## config.mk

```make
export PLATFORM = asap7
export DESIGN_NAME = z80fi_recorder
export DESIGN_NICKNAME = d
export VERILOG_FILES = /design/src/rtl/z80fi_recorder.sv
export SDC_FILE = /design/constraint.sdc
export NUM_CORES = 1
export LEC_CHECK = 0
export ABC_AREA = 1
export BUFFER_PORTS_ARGS = -buffer_cell BUFx2_ASAP7_75t_R
export CAP_MARGIN = 10
export CORE_MARGIN = 0.75
export CORE_UTILIZATION = 55
export CORNER = TC
export DETAILED_ROUTE_END_ITERATION = 8
export PLACE_DENSITY = 0.81
export SLEW_MARGIN = 40
export SYNTH_ARGS = -nofsm -noshare
export SYNTH_HDL_FRONTEND = slang
export SYNTH_SLANG_ARGS = --single-unit
export TNS_END_PERCENT = 100
```

## constraint.sdc

```tcl
# times in ps, capacitances in fF
create_clock -name clk -period 1200 [get_ports clk]
set_input_delay 120 -clock clk [delete_from_list [all_inputs] [get_ports clk]]
set_output_delay 120 -clock clk [all_outputs]
set_load 10 [all_outputs]
```

## src/rtl/z80fi_recorder.sv

```systemverilog
// Z80FI retirement-record producer: assembles one record per executed
// instruction from core strobes and presents it on the z80fi_* bus.
module z80fi_recorder #(
    parameter int MAX_MCYCLES    = 6,
    parameter int MAX_INSN_BYTES = 4
) (
    input  logic         clk,
    input  logic         reset,
    input  logic         core_insn_start,
    input  logic         core_mcycle_start,
    input  logic [2:0]   core_mcycle_type,
    input  logic         core_insn_byte_valid,
    input  logic [7:0]   core_insn_byte,
    input  logic [127:0] core_regs,
    output logic         z80fi_valid,
    output logic [31:0]  z80fi_insn,
    output logic [2:0]   z80fi_insn_len,
    output logic [127:0] z80fi_regs_in,
    output logic [127:0] z80fi_regs_out,
    output logic [2:0]   z80fi_mcycle_type1,
    output logic [2:0]   z80fi_mcycle_type2,
    output logic [2:0]   z80fi_mcycle_type3,
    output logic [2:0]   z80fi_mcycle_type4,
    output logic [2:0]   z80fi_mcycle_type5,
    output logic [2:0]   z80fi_mcycle_type6,
    output logic [3:0]   z80fi_tcycles1,
    output logic [3:0]   z80fi_tcycles2,
    output logic [3:0]   z80fi_tcycles3,
    output logic [3:0]   z80fi_tcycles4,
    output logic [3:0]   z80fi_tcycles5,
    output logic [3:0]   z80fi_tcycles6,
    output logic         z80fi_overflow
);

    localparam int SW = (MAX_MCYCLES > 1) ? $clog2(MAX_MCYCLES) : 1;
    localparam int BW = (MAX_INSN_BYTES > 1) ? $clog2(MAX_INSN_BYTES) : 1;
    localparam logic [SW-1:0] LAST_SLOT = SW'(MAX_MCYCLES - 1);
    localparam logic [2:0] LEN_MAX = 3'(MAX_INSN_BYTES);
    localparam logic [2:0] CYCLE_NONE = 3'd0;

    typedef enum logic {
        IDLE,
        RUN
    } state_t;

    state_t state_q, state_d;
    logic   emit;

    logic [7:0]    byte_q [MAX_INSN_BYTES];
    logic [2:0]    len_q;
    logic [2:0]    type_q [MAX_MCYCLES];
    logic [3:0]    tcnt_q [MAX_MCYCLES];
    logic [SW-1:0] idx_q;
    logic [SW-1:0] idx_nxt;
    logic          frozen_q;
    logic          ovf_q;
    logic [127:0]  regs_in_q;

    logic [31:0]   cur_insn;
    logic [2:0]    cur_type [6];
    logic [3:0]    cur_tcnt [6];

    logic          valid_q;
    logic [31:0]   rec_insn_q;
    logic [2:0]    rec_len_q;
    logic [127:0]  rec_regs_in_q;
    logic [127:0]  rec_regs_out_q;
    logic [2:0]    rec_type_q [6];
    logic [3:0]    rec_tcnt_q [6];
    logic          rec_ovf_q;

    assign idx_nxt = idx_q + SW'(1);

    always_ff @(posedge clk) begin
        if (reset) state_q <= IDLE;
        else       state_q <= state_d;
    end

    always_comb begin
        state_d = state_q;
        emit    = 1'b0;
        unique case (state_q)
            IDLE: if (core_insn_start) state_d = RUN;
            RUN:  emit = core_insn_start;
            default: state_d = IDLE;
        endcase
    end

    always_ff @(posedge clk) begin
        if (reset) begin
            idx_q     <= '0;
            len_q     <= '0;
            frozen_q  <= 1'b0;
            ovf_q     <= 1'b0;
            regs_in_q <= '0;
            for (int i = 0; i < MAX_INSN_BYTES; i++) byte_q[i] <= '0;
            for (int i = 0; i < MAX_MCYCLES; i++) begin
                type_q[i] <= CYCLE_NONE;
                tcnt_q[i] <= '0;
            end
        end else if (core_insn_start) begin
            // New capture starts here; any byte strobed now is its first byte.
            regs_in_q <= core_regs;
            idx_q     <= '0;
            frozen_q  <= 1'b0;
            ovf_q     <= 1'b0;
            for (int i = 1; i < MAX_INSN_BYTES; i++) byte_q[i] <= '0;
            for (int i = 1; i < MAX_MCYCLES; i++) begin
                type_q[i] <= CYCLE_NONE;
                tcnt_q[i] <= '0;
            end
            type_q[0] <= core_mcycle_type;
            tcnt_q[0] <= 4'd1;
            if (core_insn_byte_valid) begin
                byte_q[0] <= core_insn_byte;
                len_q     <= 3'd1;
            end else begin
                byte_q[0] <= '0;
                len_q     <= '0;
            end
        end else if (state_q == RUN) begin
            if (core_mcycle_start) begin
                if (!frozen_q) begin
                    if (idx_q == LAST_SLOT) begin
                        ovf_q    <= 1'b1;
                        frozen_q <= 1'b1;
                    end else begin
                        idx_q           <= idx_nxt;
                        type_q[idx_nxt] <= core_mcycle_type;
                        tcnt_q[idx_nxt] <= 4'd1;
                    end
                end
            end else if (!frozen_q && tcnt_q[idx_q] != 4'hF) begin
                tcnt_q[idx_q] <= tcnt_q[idx_q] + 4'd1;
            end
            if (core_insn_byte_valid) begin
                if (len_q == LEN_MAX) begin
                    ovf_q <= 1'b1;
                end else begin
                    byte_q[len_q[BW-1:0]] <= core_insn_byte;
                    len_q                 <= len_q + 3'd1;
                end
            end
        end
    end

    for (genvar k = 0; k < 4; k++) begin : g_insn
        if (k < MAX_INSN_BYTES) begin : g_on
            assign cur_insn[8*k +: 8] = byte_q[k];
        end else begin : g_off
            assign cur_insn[8*k +: 8] = 8'h00;
        end
    end

    for (genvar k = 0; k < 6; k++) begin : g_slot
        if (k < MAX_MCYCLES) begin : g_on
            assign cur_type[k] = type_q[k];
            assign cur_tcnt[k] = tcnt_q[k];
        end else begin : g_off
            assign cur_type[k] = CYCLE_NONE;
            assign cur_tcnt[k] = 4'd0;
        end
    end

    // Record registers hold until the next emit so consumers can sample late.
    always_ff @(posedge clk) begin
        if (reset) begin
            valid_q        <= 1'b0;
            rec_insn_q     <= '0;
            rec_len_q      <= '0;
            rec_regs_in_q  <= '0;
            rec_regs_out_q <= '0;
            rec_ovf_q      <= 1'b0;
            for (int k = 0; k < 6; k++) begin
                rec_type_q[k] <= CYCLE_NONE;
                rec_tcnt_q[k] <= '0;
            end
        end else begin
            valid_q <= emit;
            if (emit) begin
                rec_insn_q     <= cur_insn;
                rec_len_q      <= len_q;
                rec_regs_in_q  <= regs_in_q;
                rec_regs_out_q <= core_regs;
                rec_ovf_q      <= ovf_q;
                for (int k = 0; k < 6; k++) begin
                    rec_type_q[k] <= cur_type[k];
                    rec_tcnt_q[k] <= cur_tcnt[k];
                end
            end
        end
    end

    assign z80fi_valid        = valid_q;
    assign z80fi_insn         = rec_insn_q;
    assign z80fi_insn_len     = rec_len_q;
    assign z80fi_regs_in      = rec_regs_in_q;
    assign z80fi_regs_out     = rec_regs_out_q;
    assign z80fi_overflow     = rec_ovf_q;
    assign z80fi_mcycle_type1 = rec_type_q[0];
    assign z80fi_mcycle_type2 = rec_type_q[1];
    assign z80fi_mcycle_type3 = rec_type_q[2];
    assign z80fi_mcycle_type4 = rec_type_q[3];
    assign z80fi_mcycle_type5 = rec_type_q[4];
    assign z80fi_mcycle_type6 = rec_type_q[5];
    assign z80fi_tcycles1     = rec_tcnt_q[0];
    assign z80fi_tcycles2     = rec_tcnt_q[1];
    assign z80fi_tcycles3     = rec_tcnt_q[2];
    assign z80fi_tcycles4     = rec_tcnt_q[3];
    assign z80fi_tcycles5     = rec_tcnt_q[4];
    assign z80fi_tcycles6     = rec_tcnt_q[5];

endmodule

```

Word-level counts from Yosys, hierarchy flattened
Memories as Yosys holds them, arrays and structs flattened. A register that Yosys moved wholly into a read port is not among the register bits.
Index checks and enable logic that the tools add are counted.
- memories: 5
- word-level logic and storage cells: 158
- input bits: 144
- bits in writable memories: 116
- register bits: 398
- output and inout bits: 335
- add/subtract/negate cells: 3
- mux-type cells: 92
- equality and inequality tests: 4
- reduce and logical (&&, ||, !) cells: 12
- bitwise gates (word level): 31
- memory list (name ; depth ; width ; read ports ; clocked after Yosys merged registers in ; wr ports ; RTL line ; text):
    byte_q ; 4 ; 8 ; 4 ; 4 ; 4 ; 49 ; logic [7:0] byte_q [MAX_INSN_BYTES];
    rec_tcnt_q ; 6 ; 4 ; 6 ; 0 ; 6 ; 69 ; logic [3:0] rec_tcnt_q [6];
    tcnt_q ; 6 ; 4 ; 7 ; 1 ; 6 ; 52 ; logic [3:0] tcnt_q [MAX_MCYCLES];
    rec_type_q ; 6 ; 3 ; 6 ; 0 ; 6 ; 68 ; logic [2:0] rec_type_q [6];
    type_q ; 6 ; 3 ; 6 ; 0 ; 6 ; 51 ; logic [2:0] type_q [MAX_MCYCLES];
- operator list (operator ; count):
    2-to-1 mux 3 bit ; 22
    2-to-1 mux 4 bit ; 14
    2-to-1 mux 1 bit ; 49
    2-to-1 mux 8 bit ; 6
    bitwise OR 1 bit ; 29
    OR reduction 4 bit ; 2
    OR reduction 8 bit ; 1
    adder 3 x 1 -> 3 bit, second input constant ; 2
    == test 3 bit, second input constant ; 2
    adder 4 x 1 -> 4 bit, second input constant ; 1
    != test 4 bit, second input constant ; 1
    AND reduction 4 bit ; 1
    nonzero test 2 bit ; 2
    AND reduction 3 bit ; 1
    OR reduction 3 bit ; 1
    2-to-1 mux 2 bit ; 1
    != test 2 bit, second input constant ; 1
    NOT 1 bit ; 2
    AND reduction 2 bit ; 1
    OR reduction 2 bit ; 1
    logical AND 1 bit ; 1
    logical NOT 1 bit ; 1

Longest topological paths before layout
Gate-level depths: netlist of run 1.
- depth in word-level cells: 11
- mapped depth: 16
- gate-level depth less buffers: 14

Worst setup path before layout of run 1
Ideal clock, no wire load.
- path kind: input to register
- from: input core_insn_start
- to: memory tcnt_q[2][0]
- data required time: 1178.4 ps
- path buffers: 0
- setup slack: 771.0 ps
- arrival: 407.4 ps
- setup time: 21.6 ps
- stages: 9
- cell sequence: NOR2x1 -> AND4x1 -> INVx1 -> AOI21x1 -> NAND2x1 -> NAND2x2 -> NOR2x2 -> AO21x2 -> OAI21x1
- RTL lines (item ; RTL line ; text):
    start: declaration ; 9 ; input logic core_insn_start,
    end: declaration ; 52 ;

==> results of run 1 <==
==> sequential cells by signal (all words and copies together) (netlist names), 18 cells and up, named ones only <==
signal	count
rec_type_q	18
z80fi_regs_in	128
byte_q	32
z80fi_insn	32
type_q	18
rec_tcnt_q	24
tcnt_q	32
regs_in_q	128
z80fi_regs_out	128
==> per-layer routing <==
metal / global-route usage (%) / up-vias / wire length (um)
M1: - / 7786 / -
M2: 28.6 / 11100 / 2190
M3: 24.8 / 1730 / 3080
M4: 4.65 / 318 / 951
M5: 2.92 / 0 / 253
M6: 0 / 0 / 0
M7: 0 / - / 0
==> cells by family (layout without fill, tap and decap cells) <==
kind of cell              after synthesis  after routing
AOI/OAI and AO/OA                     626            626
DFF                                   557            557
buffers and inverters                 746           1145
xor gates and xnor gates                1              1
and+or+nand+nor                       147            147
==> cells in the mapped netlist (all sizes together) <==
master	n
AO21	15
AOI21	30
AND2	6
OR3	3
AND4	1
DFFHQN	557
XOR2	1
AO22	172
INV	588
AND5	2
AND3	7
BUF	158
NAND3	24
NOR2	51
AO32	343
OA21	12
OAI21	54
NAND2	52
NOR3	1
==> power breakdown <==
group          switching, mW  total (mW)  internal (mW)
logic                 0.0898       0.129         0.0391
registers            0.00617       0.580          0.574
clock network          0.186       0.375          0.189
==> layout make-up <==
cell class | count | share of cell area (%)
multi-input combinational | 774 | 26.9
timing repair buffer | 506 | 12.4
sequential | 557 | 48.1
inverter | 588 | 7.67
clock buffer | 42 | 3.16
tap | 170 | 1.47
clock inverter | 9 | 0.341
==> worst register-to-register path, stage delays in order, from the launching register on <==
cell,delay [ps]
DFFHQNx1,49
BUFx3,50
INVx8,50
NAND2x1,19
NAND2x1,22
AOI21x1,17
NOR2x1,15
NOR2x1,20
AOI21x1,57
NOR2x2,38
INVx1,18
AOI21x1,33
BUFx6f,37
BUFx6f,25
AO21x2,33
OAI21x1,15
==> through the flow <==
| stage | hold slack, ps | worst slack [ps] | utilization, % |
|---|---|---|---|
| floorplan | 55.1 | 771 | - |
| global placement | 58.5 | 677 | 60.6 |
| detailed placement | 59.1 | 695 | 61.4 |
| CTS | 34.9 | 698 | 63.6 |
| global route | 31.9 | 669 | 64.0 |
| finish | 37.6 | 686 | 64.0 |
==> final timing paths <==
check	start	end	slack, ps	cells after the start
worst max-delay path	register	tcnt_q[4][3]$_SDFFCE_PN0P_	686	15
worst min-delay path	core_regs[57]	regs_in_q[57]$_SDFFE_PP0P_	38	2
worst max register to register	register	tcnt_q[4][3]$_SDFFCE_PN0P_	686	15
worst min register to register	regs_in_q[71]$_SDFFE_PP0P_	z80fi_regs_in[71]$_SDFFE_PP0P_	55	2
==> flow_summary_export.csv, run 1 <==
group,metric,value,unit
status,run_status,"finished, final reports clean",
sta,setup_repair_after_global_routing_missed_its_margin,"false",
routing,detail_route.vias_per_cell,7.90,
routing,drtIter0Drc,625,
final_layout,multi_input_area,90.8,sq um
final_layout,most-common-layout-cells,"INVx1, DFFHQNx1, BUFx2",
place,place_area,324,sq um
final_layout,layout-drive-gt1-share,24.3,%
yosys,netlist_area,291,sq um
sta,max_transition_viols_final,0,
sta,tightest_slew,177,ps
clock_network,clk_root_buffer_cell,"BUFx8",
place,port_buffers,478,
yosys,ys_seq_elements,557,
sta,final.setup.tns,0,ps
sta,clock_skew,12.6,ps
grt,grt_pass1_wl,9940,um
worst_setup_path,cp_slowest_cell,"AOI21x1",
worst_setup_path,most_common_cell_on_crit_path,"AOI21x1",
final_layout,finish.cell_count_without_fillers,2646,
yosys,syn_area_per_cell,0.140,sq um
final_layout,num-nets-final,2599,
routing,routed_wl,6470,um
yosys,synthesis.yosys.warnings,1,
worst_setup_path,timing.critical_path.fanout_max,27,
worst_setup_path,worstPathRequired,1285,ps
yosys,synth_area_leaders,"DFFHQNx1, AO32x1, INVx1",
worst_setup_path,path_class,"reg2reg",
yosys,yosysTopAreaCellShare,55.7,%
flow_run,maxCapViolCount,0,
die,dieHeight,24.5,um
final_layout,area_delta_synth_final,15.9,%
sta,max_slew_margin,44.7,%
sta,final_hold_fails,0,
die,floorplan.die.width,24.5,um
worst_setup_path,category_of_cells_accounting_for_the_largest_share_of_critical_path_delay,"buffers and inverters",
die,rows,85,
die,die_area,601,sq um
worst_setup_path,cp_num_buf_inv,5,
worst_setup_path,cell_chain_critical_path,"BUFx3 > INVx8 > NAND2x1 > NAND2x1 > AOI21x1 > NOR2x1 > NOR2x1 > AOI21x1 > NOR2x2 > INVx1 > AOI21x1 > BUFx6f > BUFx6f > AO21x2 > OAI21x1",
yosys,area_fraction_in_compound_gates_after_synthesis,25.7,%
worst_setup_path,worstPathArrival,599,ps
sta,finalCritPeriodShare,42.8,%
clock_network,clock_path_buffers,3,
worst_setup_path,crit_path_end_kind,"register",
yosys,syn-instance-count,2077,
die,coreArea,528,sq um
routing,drtPass1Iterations,4,
yosys,yosys.area_share.simple,5.37,%
clock_network,cts_tree,"built",
clock_network,cts_setup_buffers,0,
final_layout,fill_cells,2420,
routing,dr_wl_cell,2.45,um
final_layout,final_design_area_no_fill,338,sq um
pwr,p_total,1.08,mW
sta,period_minus_slack,514,ps
place,routabilityCongestion,0.586,
worst_setup_path,cp_startpoint_kind,"register",
grt,globalRoute.totalOverflow,0,
yosys,synth_xor_area_share,0.0550,%
worst_hold_path,worst_hold_path_type,"in2reg",
grt,grt_usage,12.5,%
final_layout,regArea,162,sq um
clock_network,clock_sink_count,557,
sta,setup_violations,0,
yosys,seq_area_frac_synth,55.7,%
clock_network,cts_resized,0,
yosys,syn_nets,2221,
pwr,p_leak,304,nW
worst_setup_path,critPathMaxStageDelay,56,ps
pwr,cellPowerDensity,3210,nW/um^2
place,detailedPlacementHpwl,4670,um
pwr,vdd_drop_max,0.00134,V
clock_network,path_clk_slew,19,ps
clock_network,htree_levels,1,
final_layout,diodes,0,
clock_network,insertion_delay,104,ps
place,post-place-cells,2589,
routing,dr_vias,20900,
die,start_util,55.2,%
yosys,synth_fa_ha_area_share,0,%
routing,final_antenna_net_count,0,
final_layout,mostFrequentLayoutCell,"INVx1",
clock_network,number_of_hold_buffers_added_after_cts,0,
yosys,main_combinational_cell_family_by_area_after_synthesis,"compound AO/OA/AOI/OAI gates",
grt,number_of_global_route_vias_before_repair,18600,
grt,grt_start_max_net_pins,229,
die,design.portCount,479,
routing,remaining_drc_errors,0,
yosys,netlist-cell-type-count,28,
yosys,synth.largest_area_cell,"DFFHQNx1",
sta,maxClockFrequency,1950,MHz
clock_network,cts_inserted_buffers,28,
Power figures use the tool's default switching activity.
==> run 2, diff against run 1 <==
Settings changed: ABC_AREA 1 to 0.
Clock period 1200 ps to 530 ps, I/O delays scaled along.
==> run 2 against run 1 <==
Net effect:
- first-iteration DRC count rose by 3.7%
- non-clock buffer count rose by 299
- final cell count rose by 14%
- worst setup slack got worse by 550 ps
- count of clock-buffer cells in the layout rose by 5
- sequential power rose by 130%
- critical path depth fell by 7
==> flow_summary_export.csv, run 2 <==
group,metric,value,unit
final_layout,regArea,162,sq um
place,post-place-ws,135,ps
routing,dr_wl_cell,2.34,um
die,rows,87,
worst_hold_path,worst_hold_path_type,"in2reg",
final_layout,layout-drive-gt1-share,42.8,%
clock_network,cts_inserted_buffers,29,
place,routabilityCongestion,0.599,
grt,grt_usage,13.0,%
place,post-place-cells,2684,
sta,finalCritPeriodShare,74.7,%
die,floorplan.die.width,25.1,um
routing,dr_vias,22700,
die,coreArea,553,sq um
yosys,ys_seq_elements,557,
yosys,synth_area_leaders,"DFFHQNx1, OA211x2, OAI22x1",
routing,routed_wl,7070,um
pwr,p_leak,344,nW
yosys,synthMostInstantiatedCell,"DFFHQNx1",
place,detailedPlacementHpwl,4790,um
sta,maxClockFrequency,2520,MHz
final_layout,final_design_area_no_fill,374,sq um
status,run_status,"finished, final reports clean",
die,design.portCount,479,
final_layout,num-nets-final,2972,
final_layout,most-common-layout-cells,"BUFx2, DFFHQNx1, INVx1",
yosys,area_fraction_in_compound_gates_after_synthesis,24.9,%
worst_setup_path,crit_path_end_kind,"register",
sta,setup_repair_after_global_routing_missed_its_margin,"false",
final_layout,mostFrequentLayoutCell,"BUFx2",
yosys,synth.top_cells.by_count,"DFFHQNx1, INVx1, OA211x2, OAI22x1, OR3x1",
grt,grt_start_max_net_pins,157,
sta,final.setup.tns,0,ps
grt,grt_pass1_wl,10700,um
final_layout,area_delta_synth_final,22.4,%
die,start_util,55.2,%
worst_setup_path,cp_startpoint_kind,"register",
worst_setup_path,timing.critical_path.fanout_max,42,
flow_run,maxCapViolCount,0,
die,dieHeight,25.1,um
yosys,yosys.area_share.simple,11.7,%
yosys,async_reset_ff_share,0,%
yosys,synthesis.yosys.warnings,1,
yosys,netlist-cell-type-count,28,
yosys,synth.largest_area_cell,"DFFHQNx1",
place,place_area,338,sq um
routing,final_antenna_net_count,0,
worst_setup_path,worstPathRequired,628,ps
clock_network,path_clk_slew,17,ps
yosys,synth_xor_area_share,0.158,%
place,port_buffers,478,
routing,drtIter0Drc,648,
final_layout,diodes,0,
clock_network,clock_sink_count,557,
final_layout,fill_cells,2288,
worst_setup_path,worstPathArrival,494,ps
final_layout,multi_input_area,112,sq um
yosys,syn_nets,2300,
clock_network,clk_root_buffer_cell,"BUFx8",
worst_setup_path,path_class,"reg2reg",
final_layout,finish.cell_count_without_fillers,3024,
routing,drtPass1Iterations,4,
pwr,cellPowerDensity,6940,nW/um^2
sta,clock_skew,10.7,ps
clock_network,htree_levels,1,
grt,globalRoute.totalOverflow,0,
grt,number_of_global_route_vias_before_repair,20700,
yosys,main_combinational_cell_family_by_area_after_synthesis,"compound AO/OA/AOI/OAI gates",
pwr,vdd_drop_max,0.00309,V
clock_network,cts_setup_buffers,0,
die,die_area,628,sq um
yosys,syn-instance-count,2156,
yosys,yosysTopAreaCellShare,53.2,%
yosys,synth_fa_ha_area_share,0,%
yosys,syn_area_per_cell,0.142,sq um
clock_network,cts_tree,"built",
sta,final_worst_path_setup_slack,134,ps
yosys,seq_area_frac_synth,53.2,%
routing,remaining_drc_errors,0,
sta,tightest_slew,192,ps
sta,final_hold_fails,0,
yosys,netlist_area,305,sq um
clock_network,number_of_hold_buffers_added_after_cts,259,
sta,max_slew_margin,40.1,%
routing,detail_route.vias_per_cell,7.52,
yosys,postSynth.topFlopCell,"DFFHQNx1",
clock_network,cts_resized,0,
clock_network,insertion_delay,103,ps
sta,max_transition_viols_final,0,
sta,setup_violations,0,
clock_network,clock_path_buffers,3,
sta,period_minus_slack,396,ps
==> run 2: cell types whose count changed in the layout (fill, tap and decap cells not counted), sizes merged, moves of 48 or more <==
cell and delta:
OAI22 +206, BUF +304, AO21 +48, AO32 -340, NAND2 +96, AO22 -156
OR3 +157, INV -173, OA211 +300
==> run 2: metal layers <==
layer,routed length [um],track usage [%],vias up
M6,0,0,0
M7,0,0,-
M2,2400,30.2,12000
M5,273,3.00,0
M4,986,3.72,322
M3,3410,26.6,1853
M1,-,-,8610
==> run 2: final cells by class <==
cell class / instances / share of cell area (%)
clock inverter: 6 / 0.234
tap: 174 / 1.36
multi-input combinational: 1017 / 30.0
sequential: 557 / 43.5
clock buffer: 47 / 3.04
timing repair buffer: 805 / 17.0
inverter: 418 / 4.92
==> run 2: cell families (layout without fill, tap and decap cells) <==
logic type                count (synthesis)  count (layout)
AOI/OAI and AO/OA                       611             611
DFF                                     557             557
buffers and inverters                   582            1276
and+or+nand+nor                         403             403
xor gates and xnor gates                  3               3
==> run 2: final timing paths <==
kind                               from                              to  slack (ps)  depth (start not counted)
max reg2reg                    register          tcnt_q[6][3]$_DFFE_PP_         134                          8
max                            register          tcnt_q[6][3]$_DFFE_PP_         134                          8
min                       core_regs[85]      regs_in_q[85]$_SDFFE_PP0P_           4                          3
min reg2reg  regs_in_q[25]$_SDFFE_PP0P_  z80fi_regs_in[25]$_SDFFE_PP0P_          43                          1
==> run 2: stage by stage <==
stage	utilization [%]	power [mW]	hold slack, ps
2_1_floorplan	-	1.64	50.4
3_3_place_gp	60.8	1.71	52.2
3_5_place_dp	61.0	1.71	52.2
4_1_cts	66.7	2.58	0.0363
5_1_grt	67.6	2.64	0.0684
6_report	67.6	2.59	3.50
==> run 2: worst max-delay path, cell delays in order (launching register included) <==
cell and delay [ps]:
DFFHQNx1 49, BUFx3 48, NAND2x1 24, OA211x2 29, OR3x1 23, AND4x2 42, AO21x2 82, NOR2x1 56
AO21x1 34
==> run 2: power by group <==
group | switching [mW] | leakage [nW] | internal, mW | total (mW)
Sequential | 0.0325 | 124 | 1.30 | 1.34
Combinational | 0.236 | 202 | 0.143 | 0.379
Clock | 0.425 | 18.2 | 0.450 | 0.876
